===== src/rtl/uart_pkg.sv =====
// Shared types and constants for the UART transmit scheduler.
package uart_pkg;

  // Scheduler phases: waiting for a requester, forwarding a packet, discarding an aborted packet.
  typedef enum logic [1:0] {
    IDLE  = 2'd0,
    SEND  = 2'd1,
    DRAIN = 2'd2
  } sched_state_t;

  // Baud-select codes understood by the baud generator.
  localparam logic [1:0] BAUD_SEL_0 = 2'b00;
  localparam logic [1:0] BAUD_SEL_1 = 2'b01;
  localparam logic [1:0] BAUD_SEL_2 = 2'b10;
  localparam logic [1:0] BAUD_SEL_3 = 2'b11;

endpackage


===== src/rtl/uart_tx_scheduler_rr_arbiter.sv =====
// Combinational round-robin pick: first set request after ptr, wrapping around.
module rr_arbiter #(
  parameter int N  = 4,
  parameter int IW = (N > 1) ? $clog2(N) : 1
) (
  input  logic [N-1:0]  req,
  input  logic [IW-1:0] ptr,
  output logic [N-1:0]  onehot,
  output logic [IW-1:0] idx,
  output logic          any
);

  logic [IW-1:0] w_cand;

  // Scan offsets from farthest to nearest so the nearest set request after ptr overwrites the rest.
  always_comb begin
    onehot = '0;
    idx    = '0;
    any    = 1'b0;
    w_cand = '0;
    for (int k = N; k >= 1; k--) begin
      w_cand = IW'((int'(ptr) + k) % N);
      if (req[w_cand]) begin
        onehot         = '0;
        onehot[w_cand] = 1'b1;
        idx            = w_cand;
        any            = 1'b1;
      end
    end
  end

endmodule


===== src/rtl/uart_tx_scheduler.sv =====
// Shares one UART Tx path among NUM_REQ byte-stream requesters, packet by packet,
// with round-robin fairness, stall abort and between-packet baud changes.
module uart_tx_scheduler
  import uart_pkg::*;
#(
  parameter int NUM_REQ    = 4,
  parameter int WIDTH_SIZE = 8,
  parameter int TIMEOUT    = 4096
) (
  input  logic                          clk,
  input  logic                          reset,
  input  logic [NUM_REQ-1:0]            req_valid,
  input  logic [NUM_REQ*WIDTH_SIZE-1:0] req_data,
  input  logic [NUM_REQ-1:0]            req_last,
  output logic [NUM_REQ-1:0]            req_ready,
  input  logic [1:0]                    cfg_sel,
  output logic [1:0]                    baud_sel,
  output logic                          tx_valid,
  output logic [WIDTH_SIZE-1:0]         tx_data,
  input  logic                          tx_ready,
  output logic [NUM_REQ-1:0]            grant,
  output logic                          busy,
  output logic                          timeout_err
);

  localparam int              IW       = (NUM_REQ > 1) ? $clog2(NUM_REQ) : 1;
  localparam int              CW       = $clog2(TIMEOUT);
  localparam logic [CW-1:0]   CNT_LAST = CW'(TIMEOUT - 1);
  localparam logic [IW-1:0]   PTR_INIT = IW'(NUM_REQ - 1);

  sched_state_t        r_state, w_state_next;
  logic [NUM_REQ-1:0]  r_grant, w_grant_next;
  logic [IW-1:0]       r_owner, w_owner_next;
  logic [IW-1:0]       r_ptr, w_ptr_next;
  logic [CW-1:0]       r_cnt, w_cnt_next;
  logic                r_timeout_err, w_timeout_err_next;
  logic [1:0]          r_baud_sel, w_baud_sel_next;

  logic [NUM_REQ-1:0]    w_arb_onehot;
  logic [IW-1:0]         w_arb_idx;
  logic                  w_arb_any;
  logic [WIDTH_SIZE-1:0] w_req_bytes [NUM_REQ];
  logic                  w_own_valid;
  logic                  w_own_last;
  logic                  w_xfer;

  generate
    for (genvar gi = 0; gi < NUM_REQ; gi++) begin : g_unpack
      assign w_req_bytes[gi] = req_data[gi*WIDTH_SIZE +: WIDTH_SIZE];
    end
  endgenerate

  rr_arbiter #(.N(NUM_REQ), .IW(IW)) u_arb (
    .req    (req_valid),
    .ptr    (r_ptr),
    .onehot (w_arb_onehot),
    .idx    (w_arb_idx),
    .any    (w_arb_any)
  );

  assign w_own_valid = req_valid[r_owner];
  assign w_own_last  = req_last[r_owner];
  assign w_xfer      = (r_state == SEND) && w_own_valid && tx_ready;

  assign grant       = r_grant;
  assign busy        = (r_state != IDLE);
  assign timeout_err = r_timeout_err;
  assign baud_sel    = r_baud_sel;

  // Datapath decode: forward the owner's byte straight through while sending, swallow it while draining.
  always_comb begin
    tx_valid  = 1'b0;
    tx_data   = '0;
    req_ready = '0;
    case (r_state)
      SEND: begin
        tx_valid  = w_own_valid;
        tx_data   = w_req_bytes[r_owner];
        req_ready = r_grant & {NUM_REQ{tx_ready}};
      end
      DRAIN: begin
        req_ready = r_grant;
      end
      default: ;
    endcase
  end

  // Next-state logic: arbitrate in IDLE, hold the grant through req_last, abort on a long stall.
  always_comb begin
    w_state_next       = r_state;
    w_grant_next       = r_grant;
    w_owner_next       = r_owner;
    w_ptr_next         = r_ptr;
    w_cnt_next         = r_cnt;
    w_timeout_err_next = 1'b0;
    w_baud_sel_next    = r_baud_sel;
    case (r_state)
      IDLE: begin
        w_baud_sel_next = cfg_sel;
        w_cnt_next      = '0;
        if (w_arb_any) begin
          w_state_next = SEND;
          w_grant_next = w_arb_onehot;
          w_owner_next = w_arb_idx;
        end
      end
      SEND: begin
        if (w_xfer) begin
          w_cnt_next = '0;
          if (w_own_last) begin
            w_state_next = IDLE;
            w_ptr_next   = r_owner;
            w_grant_next = '0;
          end
        end else if (r_cnt == CNT_LAST) begin
          w_timeout_err_next = 1'b1;
          w_state_next       = DRAIN;
          w_cnt_next         = '0;
        end else begin
          w_cnt_next = r_cnt + 1'b1;
        end
      end
      DRAIN: begin
        if (w_own_valid && w_own_last) begin
          w_state_next = IDLE;
          w_ptr_next   = r_owner;
          w_grant_next = '0;
        end
      end
      default: begin
        w_state_next = IDLE;
        w_grant_next = '0;
      end
    endcase
  end

  // State register; the last-winner pointer starts at NUM_REQ-1 so requester 0 is served first.
  always_ff @(posedge clk) begin
    if (reset) begin
      r_state       <= IDLE;
      r_grant       <= '0;
      r_owner       <= '0;
      r_ptr         <= PTR_INIT;
      r_cnt         <= '0;
      r_timeout_err <= 1'b0;
      r_baud_sel    <= BAUD_SEL_0;
    end else begin
      r_state       <= w_state_next;
      r_grant       <= w_grant_next;
      r_owner       <= w_owner_next;
      r_ptr         <= w_ptr_next;
      r_cnt         <= w_cnt_next;
      r_timeout_err <= w_timeout_err_next;
      r_baud_sel    <= w_baud_sel_next;
    end
  end

endmodule


===== config.mk =====
export PLATFORM = ihp-sg13g2
export DESIGN_NAME = uart_tx_scheduler
export DESIGN_NICKNAME = d
export VERILOG_FILES = /design/src/rtl/uart_pkg.sv /design/src/rtl/uart_tx_scheduler_rr_arbiter.sv /design/src/rtl/uart_tx_scheduler.sv
export SDC_FILE = /design/constraint.sdc
export NUM_CORES = 1
export LEC_CHECK = 0
export BUFFER_PORTS_ARGS = -buffer_cell sg13g2_buf_2
export CAP_MARGIN = 5
export CORE_MARGIN = 25
export CORE_UTILIZATION = 52
export CTS_CLUSTER_DIAMETER = 60
export DETAILED_ROUTE_END_ITERATION = 10
export GPL_TIMING_DRIVEN = 0
export PLACE_DENSITY = 0.91
export SLEW_MARGIN = 20
export SYNTH_ARGS = -nofsm -noshare
export SYNTH_HDL_FRONTEND = slang
export SYNTH_SLANG_ARGS = --single-unit

===== constraint.sdc =====
create_clock -name clk -period 1.6 [get_ports clk]
set_input_delay 0.4 -clock clk [delete_from_list [all_inputs] [get_ports clk]]
set_output_delay 0.4 -clock clk [all_outputs]
set_load 0.01 [all_outputs]

==> results of run 1 <==
cells in the mapped netlist, types with 2 or more instances:
library cell,number
dfrbpq_1,25
nand2_1,22
o21ai_1,21
a21oi_1,18
and2_1,14
mux4_1,10
nor2_1,9
nor2b_1,9
a21o_1,7
buf_1,7
nand2b_1,7
nor3_1,7
nand3_1,6
nand4_1,6
buf_4,5
inv_1,5
or2_1,5
buf_8,2
mux2_1,2
nor2_2,2
nor4_2,2
xor2_1,2
logic make-up after synthesis:
family	after synthesis	synth area share, %
XOR/XNOR	3	1.36
flip-flops	25	38.2
multiplexers	12	13.0
AO/OA/AOI/OAI	48	14.6
AND/OR/NAND/NOR	93	26.2
other	1	0.226
buffers and inverters	20	6.39
worst min-delay path, cell delays in order (launching register included):
cell	delay, ns
dfrbpq_1	0.19
nand2_1	0.03
a21oi_1	0.06
sequential cells by signal, summed over array words and instances, names as in the netlist:
name         flops
baud_sel         2
grant            4
r_cnt           12
r_owner          2
r_ptr            2
r_state          2
timeout_err      1
cell type report:
class | instances | area [sq um]
clock buffers | 5 | 72.6
multi-input cells | 156 | 1780
clock inverters | 3 | 16.3
tie cells | 25 | 181
inverters | 6 | 34.5
fillers | 291 | 1660
repair buffers | 82 | 742
plain buffers | 14 | 171
flip-flops and latches | 25 | 1220
report_power, final:
| part | internal (uW) | switching (uW) | total [uW] |
|---|---|---|---|
| sequential | 857 | 10.8 | 868 |
| clock | 121 | 139 | 260 |
| combinational | 151 | 123 | 274 |
| total | 1130 | 273 | 1400 |
metrics by stage:
| stage | util [%] | hold WS (ns) | setup WS (ns) |
|---|---|---|---|
| 2_1_floorplan | - | 0.283 | 0.229 |
| 3_3_place_gp | 67.1 | 0.288 | 0.0835 |
| 3_5_place_dp | 68.8 | 0.306 | -0.326 |
| 4_1_cts | 70.7 | 0.319 | 0.00726 |
| 5_1_grt | 71.8 | 0.342 | -0.0218 |
| 6_report | 71.8 | 0.316 | 0.0590 |
final timing paths:
check / from / to / cells after the start
min: baud_sel[1]$_SDFFE_PP0P_ / baud_sel[1]$_SDFFE_PP0P_ / 2
max: req_valid[3] / r_cnt[11]$_SDFFE_PP0P_ / 11
min reg2reg: baud_sel[1]$_SDFFE_PP0P_ / baud_sel[1]$_SDFFE_PP0P_ / 2
max reg2reg: r_state[1]$_SDFFE_PP0P_ / grant[3]$_SDFFE_PP0P_ / 10
layer usage:
metal | vias to the layer above | share of wire (%)
Metal5 | - | 0.089
Metal3 | 57 | 47
Metal4 | 2 | 2.8
Metal1 | 944 | -
Metal2 | 788 | 50
what timing repair did:
action                     in CTS  in global routing
setup buffers                   1                  5
resized for setup               5                  9
setup endpoints to repair      15                 21
hold endpoints to repair        0                  0
pin swaps                       0                  2
==> impl_metrics.py, run 1 <==
metrics = {
    "floorplan": {
        "taps": 0,
        "start_util_pct": 54.6,
        "core_sq_um": 5880,
        "fp-row-count": 20,
        "die-area_sq_um": 16500,
        "die_w_um": 129,
        "die_h_um": 129,
        "io_pins": 66,
    },
    "sta": {
        "drv_fanout": 0,
        "period_needed_ns": 1.54,
        "setup_tns_ns": 0,
        "maxSlewHeadroom_pct": 90.8,
        "max_freq_mhz": 649,
        "hold_viol_final": 0,
        "post-route-period-util_pct": 96.3,
        "finClkSkew_ns": 0.00344,
        "setup_viol": 0,
        "final_max_slew_viol_count": 0,
        "worstMarginPinSlew_ns": 0.230,
    },
    "finish": {
        "final_common_cell": "buf_2",
        "design_area_sq_um": 4220,
        "insertedDiodeCount": 0,
        "final_cell_mix": "72 x buf_2, 25 x dfrbpq_1, 25 x tiehi",
        "area_growth_pct": 31.5,
        "nets": 360,
        "finalNonFillerCells": 316,
        "final_layout_size_suffix_gt1_share_pct": 29.1,
    },
    "cts": {
        "clk-insertion-delay-late_ns": 0.19,
        "cts_tree": "done",
        "holdBufCountCts": 0,
        "cts_root_buf": "buf_4",
        "path_clk_slew_ns": 0.05,
        "clockBufferDepth": 2,
        "htree_levels": 2,
        "numCtsBuffers": 5,
        "clock-sinks": 25,
    },
    "route": {
        "routed_wl_um": 7840,
        "drcViolationCount": 0,
        "ant_nets": 0,
        "viasPerCell": 5.67,
        "first_pass_iters": 4,
        "vias": 1791,
        "wl_metal4_um": 217,
        "wl_per_cell_um": 24.8,
        "metal3WireLength_um": 3720,
        "wl_metal2_um": 3890,
        "drt_iter0_drc": 133,
    },
    "placement": {
        "gp_congestion": 0.654,
        "port_buffers": 62,
        "dp_cells": 302,
        "place_hpwl_um": 6450,
        "placed_area_sq_um": 4050,
    },
    "grt": {
        "antenna_found_initial": 0,
        "busiest_layer": "Metal2",
        "track_usage_pct": 6.40,
        "overflow": 0,
        "grt_pass1_vias": 1760,
        "gr-usage-metal3_pct": 10.5,
        "grt_max_degree": 9,
        "grtUsagemetal2_pct": 15.7,
        "grt_pass1_wl_um": 11600,
        "grtUsagemetal4_pct": 0,
    },
    "logic_synthesis": {
        "synth_top_area_cell": "dfrbpq_1",
        "synth_flop_cell": "dfrbpq_1",
        "synth-seq-cells": 25,
        "ys_seq_area_share_pct": 38.2,
        "avgSynthCellArea_sq_um": 15.9,
        "netlist_instances": 202,
        "ys_warn_count": 1,
        "netlist_area_sq_um": 3210,
        "synth.top_cell.area_share_pct": 38.2,
        "synth_cell_types": 31,
        "synth_area_leaders": "dfrbpq_1 38%, mux4_1 12%, o21ai_1 5.9%",
    },
    "power_and_ir_drop": {
        "total_power_uw": 1400,
        "power_density_nw_per_um2": 332,
        "leakagePower_uw": 0.127,
        "ir_drop_mv": 3.73,
    },
    "run_status": {
        "status": "finished clean",
    },
    "worst_setup_path": {
        "worstPathRequired_ns": 1.68,
        "cpPeakStageDelay_ns": 0.22,
        "path_cells": "buf_4, buf_2, mux4_1, a21o_1, buf_4, buf_2, nor2_2, buf_8, buf_2, a21o_1, a21o_1",
        "cp-end-kind": "register",
        "critPathKind": "in2reg",
        "reg2reg_slack_ns": 0.11,
        "cp.arrival_ns": 1.62,
        "cp-start-kind": "primary input",
        "cp.buffers_inverters": 6,
        "crit_slowest_cell": "mux4_1",
        "crit_family": "buffers and inverters",
        "cp_max_fo": 8,
    },
    "run": {
        "maxCapViolCount": 0,
    },
    "worst_hold_path": {
        "min_path_type": "reg2reg",
    },
}
Note: power is estimated with default switching activity, not from simulation.
==> inputs of run 2 (changes only) <==
--- a/config.mk
+++ b/config.mk
@@ -13,6 +13,7 @@
 export DETAILED_ROUTE_END_ITERATION = 10
 export GPL_TIMING_DRIVEN = 0
 export PLACE_DENSITY = 0.91
+export RECOVER_POWER = 25
 export SLEW_MARGIN = 20
 export SYNTH_ARGS = -nofsm -noshare
 export SYNTH_HDL_FRONTEND = slang
==> impl_metrics.py, run 2 (same netlist as run 1, synthesis figures left out) <==
metrics = {
    "finish": {
        "fillCellCount": 293,
        "largest_reg_flops": 12,
        "final_common_cell": "buf_2",
        "regMostFlops": "r_cnt",
        "area_growth_pct": 31.1,
        "insertedDiodeCount": 0,
        "final_layout_size_suffix_gt1_share_pct": 26.6,
        "final_cell_mix": "64 x buf_2, 25 x dfrbpq_1, 25 x tiehi",
        "finalNonFillerCells": 316,
        "nets": 360,
    },
    "worst_setup_path": {
        "critPathKind": "in2reg",
        "r2r-end": "grant[3]$_SDFFE_PP0P_",
        "cp.arrival_ns": 1.62,
        "reg2regPathDepth": 10,
        "worstPathRequired_ns": 1.68,
        "path_cells": "buf_4, buf_2, mux4_1, a21o_1, buf_4, buf_2, nor2_2, buf_8, buf_2, a21o_1, a21o_1",
        "cpPeakStageDelay_ns": 0.22,
        "cp_max_fo": 8,
        "timing.rr.start": "r_state[1]$_SDFFE_PP0P_",
        "cp-end-kind": "register",
        "reg2reg_slack_ns": 0.09,
        "crit_slowest_cell": "mux4_1",
        "cp-start-kind": "primary input",
    },
    "route": {
        "viasPerCell": 5.69,
        "wl_metal4_um": 226,
        "routed_wl_um": 7840,
        "vias": 1799,
        "ant_nets": 0,
        "wl_per_cell_um": 24.8,
        "drcViolationCount": 0,
        "drt_iter0_drc": 132,
        "metal3WireLength_um": 3730,
        "first_pass_iters": 4,
        "wl_metal2_um": 3880,
    },
    "run": {
        "maxCapViolCount": 0,
    },
    "sta": {
        "maxSlewHeadroom_pct": 91.2,
        "max_freq_mhz": 652,
        "worstMarginPinSlew_ns": 0.220,
        "setup_viol": 0,
        "post-route-period-util_pct": 95.9,
        "period_needed_ns": 1.53,
        "final_max_slew_viol_count": 0,
        "hold_viol_final": 0,
        "drv_fanout": 0,
        "finClkSkew_ns": 0.00472,
    },
    "cts": {
        "clk-insertion-delay-late_ns": 0.19,
        "cts_root_buf": "buf_4",
        "clock-sinks": 25,
        "htree_levels": 2,
        "path_clk_slew_ns": 0.05,
        "cts_tree": "done",
        "clockBufferDepth": 2,
        "numCtsBuffers": 5,
    },
    "placement": {
        "place_hpwl_um": 6450,
        "gp_congestion": 0.654,
        "port_buffers": 62,
        "dp_cells": 302,
    },
    "floorplan": {
        "die_h_um": 129,
        "die_w_um": 129,
        "fp-row-count": 20,
        "io_pins": 66,
        "core_sq_um": 5880,
        "die-area_sq_um": 16500,
        "taps": 0,
        "start_util_pct": 54.6,
    },
    "grt": {
        "track_usage_pct": 6.40,
        "grt_pass1_vias": 1760,
        "overflow": 0,
        "grt_pass1_wl_um": 11600,
        "antenna_found_initial": 0,
        "grt_max_degree": 9,
    },
    "power_and_ir_drop": {
        "power_density_nw_per_um2": 334,
        "total_power_uw": 1400,
        "ir_drop_mv": 3.47,
        "leakagePower_uw": 0.127,
    },
    "worst_hold_path": {
        "hold_depth": 2,
        "min_path_type": "reg2reg",
        "min-delay-start": "baud_sel[1]$_SDFFE_PP0P_",
        "hold_path_end": "baud_sel[1]$_SDFFE_PP0P_",
    },
    "run_status": {
        "status": "finished clean",
    },
}
## run 2: repair_timing
action                     in CTS  in global routing
setup endpoints to repair      15                 21
hold buffers                    0                  0
setup buffers                   1                  5
pin swaps                       0                  2
resized for setup               5                  9
## run 2: worst max path at each step
stage               slack [ns]                     from                      to  depth (start not counted)
floorplan                 0.23             req_valid[3]  r_cnt[11]$_SDFFE_PP0P_                          8
global placement          0.08             req_valid[2]   grant[1]$_SDFFE_PP0P_                          6
detailed placement       -0.33             req_valid[3]  r_cnt[11]$_SDFFE_PP0P_                         11
CTS                      0.007  r_state[1]$_SDFFE_PP0P_   grant[3]$_SDFFE_PP0P_                          9
global route             -0.02  r_state[1]$_SDFFE_PP0P_                tx_valid                          7
finish                    0.07             req_valid[3]  r_cnt[11]$_SDFFE_PP0P_                         11
## run 2: area by class of cell
type	instances	area, sq um	share of cell area (%)
Multi-Input combinational cell	156	1780	42.3
Sequential cell	25	1220	29.1
Timing Repair Buffer	82	728	17.3
Tie cell	25	181	4.32
Buffer	14	171	4.06
Clock buffer	5	72.6	1.73
Inverter	6	34.5	0.820
Clock inverter	3	16.3	0.388
## run 2: through the flow
stage / TNS, ns / setup slack (ns) / hold WS [ns] / area, sq um / util, %
3_3_place_gp: 0 / 0.0835 / 0.288 / 3940 / 67.1
3_5_place_dp: -2.30 / -0.326 / 0.306 / 4050 / 68.8
4_1_cts: 0 / 0.00726 / 0.319 / 4150 / 70.7
6_report: 0 / 0.0654 / 0.315 / 4200 / 71.5
5_1_grt: -0.0897 / -0.0218 / 0.342 / 4200 / 71.5
2_1_floorplan: 0 / 0.229 / 0.283 / 3380 / -
## run 2: power by group
| group | total (uW) | switching (uW) | internal [uW] |
|---|---|---|---|
| combinational | 273 | 123 | 149 |
| sequential | 868 | 10.6 | 857 |
| clock | 261 | 140 | 121 |
| total | 1400 | 274 | 1130 |
## run 2: worst max-delay path: cells and delay by family
kind | cells | cell delay [ns]
buf+inv | 6 | 0.55
compound gates | 3 | 0.35
simple gates | 1 | 0.09
mux | 1 | 0.22
## run 2: routing by layer
metal	vias up	track usage (%)	share of wire, %
Metal3	60	10.5	48
Metal4	2	0	2.9
Metal5	-	0	0.064
Metal1	944	-	-
Metal2	793	15.7	49
==> inputs of run 3 (changes only) <==
--- a/config.mk
+++ b/config.mk
@@ -5,14 +5,15 @@
 export SDC_FILE = /design/constraint.sdc
 export NUM_CORES = 1
 export LEC_CHECK = 0
-export BUFFER_PORTS_ARGS = -buffer_cell sg13g2_buf_2
+export ABC_AREA = 1
 export CAP_MARGIN = 5
 export CORE_MARGIN = 25
-export CORE_UTILIZATION = 52
+export CORE_UTILIZATION = 55
 export CTS_CLUSTER_DIAMETER = 60
 export DETAILED_ROUTE_END_ITERATION = 10
+export DONT_BUFFER_PORTS = 1
 export GPL_TIMING_DRIVEN = 0
-export PLACE_DENSITY = 0.91
+export PLACE_DENSITY = 0.82
 export RECOVER_POWER = 25
 export SLEW_MARGIN = 20
 export SYNTH_ARGS = -nofsm -noshare
==> impl_metrics.py, run 3 <==
metrics = {
    "worst_setup_path": {
        "cp_max_fo": 8,
        "r2r-end": "grant[2]$_SDFFE_PP0P_",
        "path_cells": "buf_8, inv_2, buf_1, buf_1, o21ai_1, a21oi_1",
        "cp.arrival_ns": 1.11,
        "crit_slowest_cell": "dfrbpq_1",
        "cpPeakStageDelay_ns": 0.19,
        "cp-start-kind": "register",
        "worstPathRequired_ns": 1.20,
        "cp.buffers_inverters": 4,
        "crit_family": "buffers and inverters",
        "timing.rr.start": "r_ptr[0]$_SDFFE_PP1P_",
        "reg2regPathDepth": 14,
        "reg2reg_slack_ns": 0.16,
        "critPathKind": "reg2out",
        "crit_top_cell": "buf_1",
        "cp-end-kind": "primary output",
    },
    "power_and_ir_drop": {
        "leakagePower_uw": 0.139,
        "ir_drop_mv": 2.76,
        "power_density_nw_per_um2": 372,
    },
    "logic_synthesis": {
        "synth_top_area_cell": "dfrbpq_1",
        "ys_seq_area_share_pct": 35.2,
        "synth.most_common_cell": "nand2_1",
        "netlist_area_sq_um": 3480,
        "synth_area_leaders": "dfrbpq_1 35%, nand2_1 12%, a21oi_1 10%",
        "synth-seq-cells": 25,
        "avgSynthCellArea_sq_um": 11.8,
        "synth_cell_types": 25,
        "synth.cells.most_frequent": "58 x nand2_1, 40 x a21oi_1, 35 x inv_1",
        "synth_flop_cell": "dfrbpq_1",
        "ys_warn_count": 1,
        "synth.top_cell.area_share_pct": 35.2,
        "netlist_instances": 296,
    },
    "worst_hold_path": {
        "min-delay-start": "cfg_sel[1]",
        "min_path_type": "in2reg",
        "hold_depth": 2,
        "hold_path_end": "baud_sel[1]$_SDFFE_PP0P_",
    },
    "route": {
        "vias": 2015,
        "routed_wl_um": 8010,
        "viasPerCell": 5.84,
        "ant_nets": 0,
        "drt_iter0_drc": 128,
        "drcViolationCount": 0,
        "first_pass_iters": 5,
        "wl_per_cell_um": 23.2,
    },
    "sta": {
        "setup_viol": 0,
        "rsz0062_at_grt": "no",
        "period_needed_ns": 1.51,
        "post-route-period-util_pct": 94.5,
        "finClkSkew_ns": 0.00438,
        "hold_viol_final": 0,
        "final_max_slew_viol_count": 0,
        "maxSlewHeadroom_pct": 89.6,
        "drv_fanout": 0,
        "max_freq_mhz": 662,
        "worstMarginPinSlew_ns": 0.261,
    },
    "grt": {
        "grt_pass1_wl_um": 12200,
        "overflow": 0,
        "track_usage_pct": 6.52,
        "grt_max_degree": 9,
        "antenna_found_initial": 0,
        "grt_pass1_vias": 1953,
    },
    "cts": {
        "cts_root_buf": "buf_4",
        "cts_tree": "done",
        "path_clk_slew_ns": 0.05,
        "numCtsBuffers": 5,
        "clockBufferDepth": 2,
        "htree_levels": 2,
        "clk-insertion-delay-late_ns": 0.20,
        "clock-sinks": 25,
    },
    "floorplan": {
        "fp-row-count": 20,
        "die_h_um": 130,
        "core_sq_um": 5950,
        "taps": 0,
        "die_w_um": 130,
        "start_util_pct": 58.5,
        "io_pins": 66,
        "die-area_sq_um": 16800,
    },
    "placement": {
        "placed_area_sq_um": 3760,
        "dp_cells": 334,
        "place_hpwl_um": 6690,
        "port_buffers": 0,
        "gp_congestion": 0.591,
    },
    "finish": {
        "nets": 389,
        "final_common_cell": "nand2_1",
        "final_cell_mix": "57 x nand2_1, 40 x a21oi_1, 38 x inv_1",
        "area_growth_pct": 11.9,
        "finalNonFillerCells": 345,
        "design_area_sq_um": 3890,
        "regMostFlops": "r_cnt",
        "fillCellCount": 348,
        "multi_input_area_sq_um": 1930,
        "insertedDiodeCount": 0,
        "largest_reg_flops": 12,
        "ff_latch_area_sq_um": 1230,
        "final_layout_size_suffix_gt1_share_pct": 6.96,
    },
    "run": {
        "maxCapViolCount": 0,
    },
    "run_status": {
        "status": "finished clean",
    },
}
## run 3: changes by cell type after synthesis, moves of 11 or more
| cell | before | now |
|---|---|---|
| nand2_1 | 22 | 58 |
| inv_1 | 5 | 35 |
| a21oi_1 | 18 | 40 |
| nand2b_1 | 7 | 21 |
| nand3_1 | 6 | 20 |
| and2_1 | 14 | 2 |
| nor2_1 | 9 | 20 |
## run 3: layout make-up
class                      count  area share [%]
multi-input combinational    221            49.5
sequential                    25            31.5
inverter                      38            5.45
tie                           25            4.66
timing repair buffer          17            3.73
buffer                        11            2.89
clock buffer                   5            1.86
clock inverter                 3           0.419
## run 3: cells by family after synthesis
kind of cell	after synthesis	synth area share [%]
other	1	0.209
buffers and inverters	49	9.33
XOR/XNOR	1	0.417
AO/OA/AOI/OAI	76	20.6
AND/OR/NAND/NOR	144	34.2
flip-flops	25	35.2
## run 3: routing by layer
| metal | up-vias | GRT usage [%] | routed length [um] |
|---|---|---|---|
| Metal4 | 0 | 0 | 378 |
| Metal3 | 69 | 11.6 | 4250 |
| Metal2 | 886 | 14.7 | 3380 |
| Metal1 | 1060 | - | - |
| Metal5 | - | 0 | 0 |
## run 3: worst reg2reg max path, stage delays in order (launching register included)
cell and delay, ns:
dfrbpq_1 0.23, buf_4 0.13, buf_2 0.12, nand2_1 0.06, o21ai_1 0.10, nand2_1 0.12, nand2_1 0.06, nand2_1 0.11
nand2_1 0.07, nand2_1 0.06, nand2_1 0.04, nand2_1 0.05, nand2_1 0.04, nand2_1 0.05, a21oi_1 0.08
## run 3: timing repair
action / in CTS / in global routing
setup buffers: 0 / 3
setup endpoints to repair: 8 / 22
resized for setup: 2 / 9
pin swaps: 0 / 2
hold buffers: 0 / 0
## run 3: power breakdown
group          internal [uW]  switching, uW
clock                    121            132
sequential               873           17.0
combinational            110            194
total                   1100            343
## run 3: worst max path at each step
stage	cells after the start	end	slack (ns)	from
2_1_floorplan	10	r_cnt[6]$_SDFFE_PP0P_	0.35	req_valid[2]
3_3_place_gp	10	r_cnt[6]$_SDFFE_PP0P_	0.12	req_valid[2]
3_5_place_dp	11	r_cnt[3]$_SDFFE_PP0P_	-0.06	r_state[1]$_SDFFE_PP0P_
4_1_cts	7	tx_data[5]	0.01	r_owner[1]$_SDFFE_PP0P_
5_1_grt	6	tx_data[4]	0.003	r_owner[0]$_SDFFE_PP0P_
6_report	6	tx_data[5]	0.09	r_owner[0]$_SDFFE_PP0P_
## run 3: stage by stage
step / power [uW] / TNS, ns / hold WS (ns) / utilization (%) / worst slack (ns)
after floorplan: 1120 / 0 / 0.281 / - / 0.352
after global placement: 1170 / 0 / 0.296 / 61.4 / 0.121
final: 1450 / 0 / 0.302 / 65.4 / 0.0887
after detailed placement: 1190 / -0.150 / 0.301 / 63.1 / -0.0598
after CTS: 1440 / 0 / 0.296 / 64.7 / 0.0105
after global routing: 1510 / 0 / 0.296 / 65.4 / 0.00276
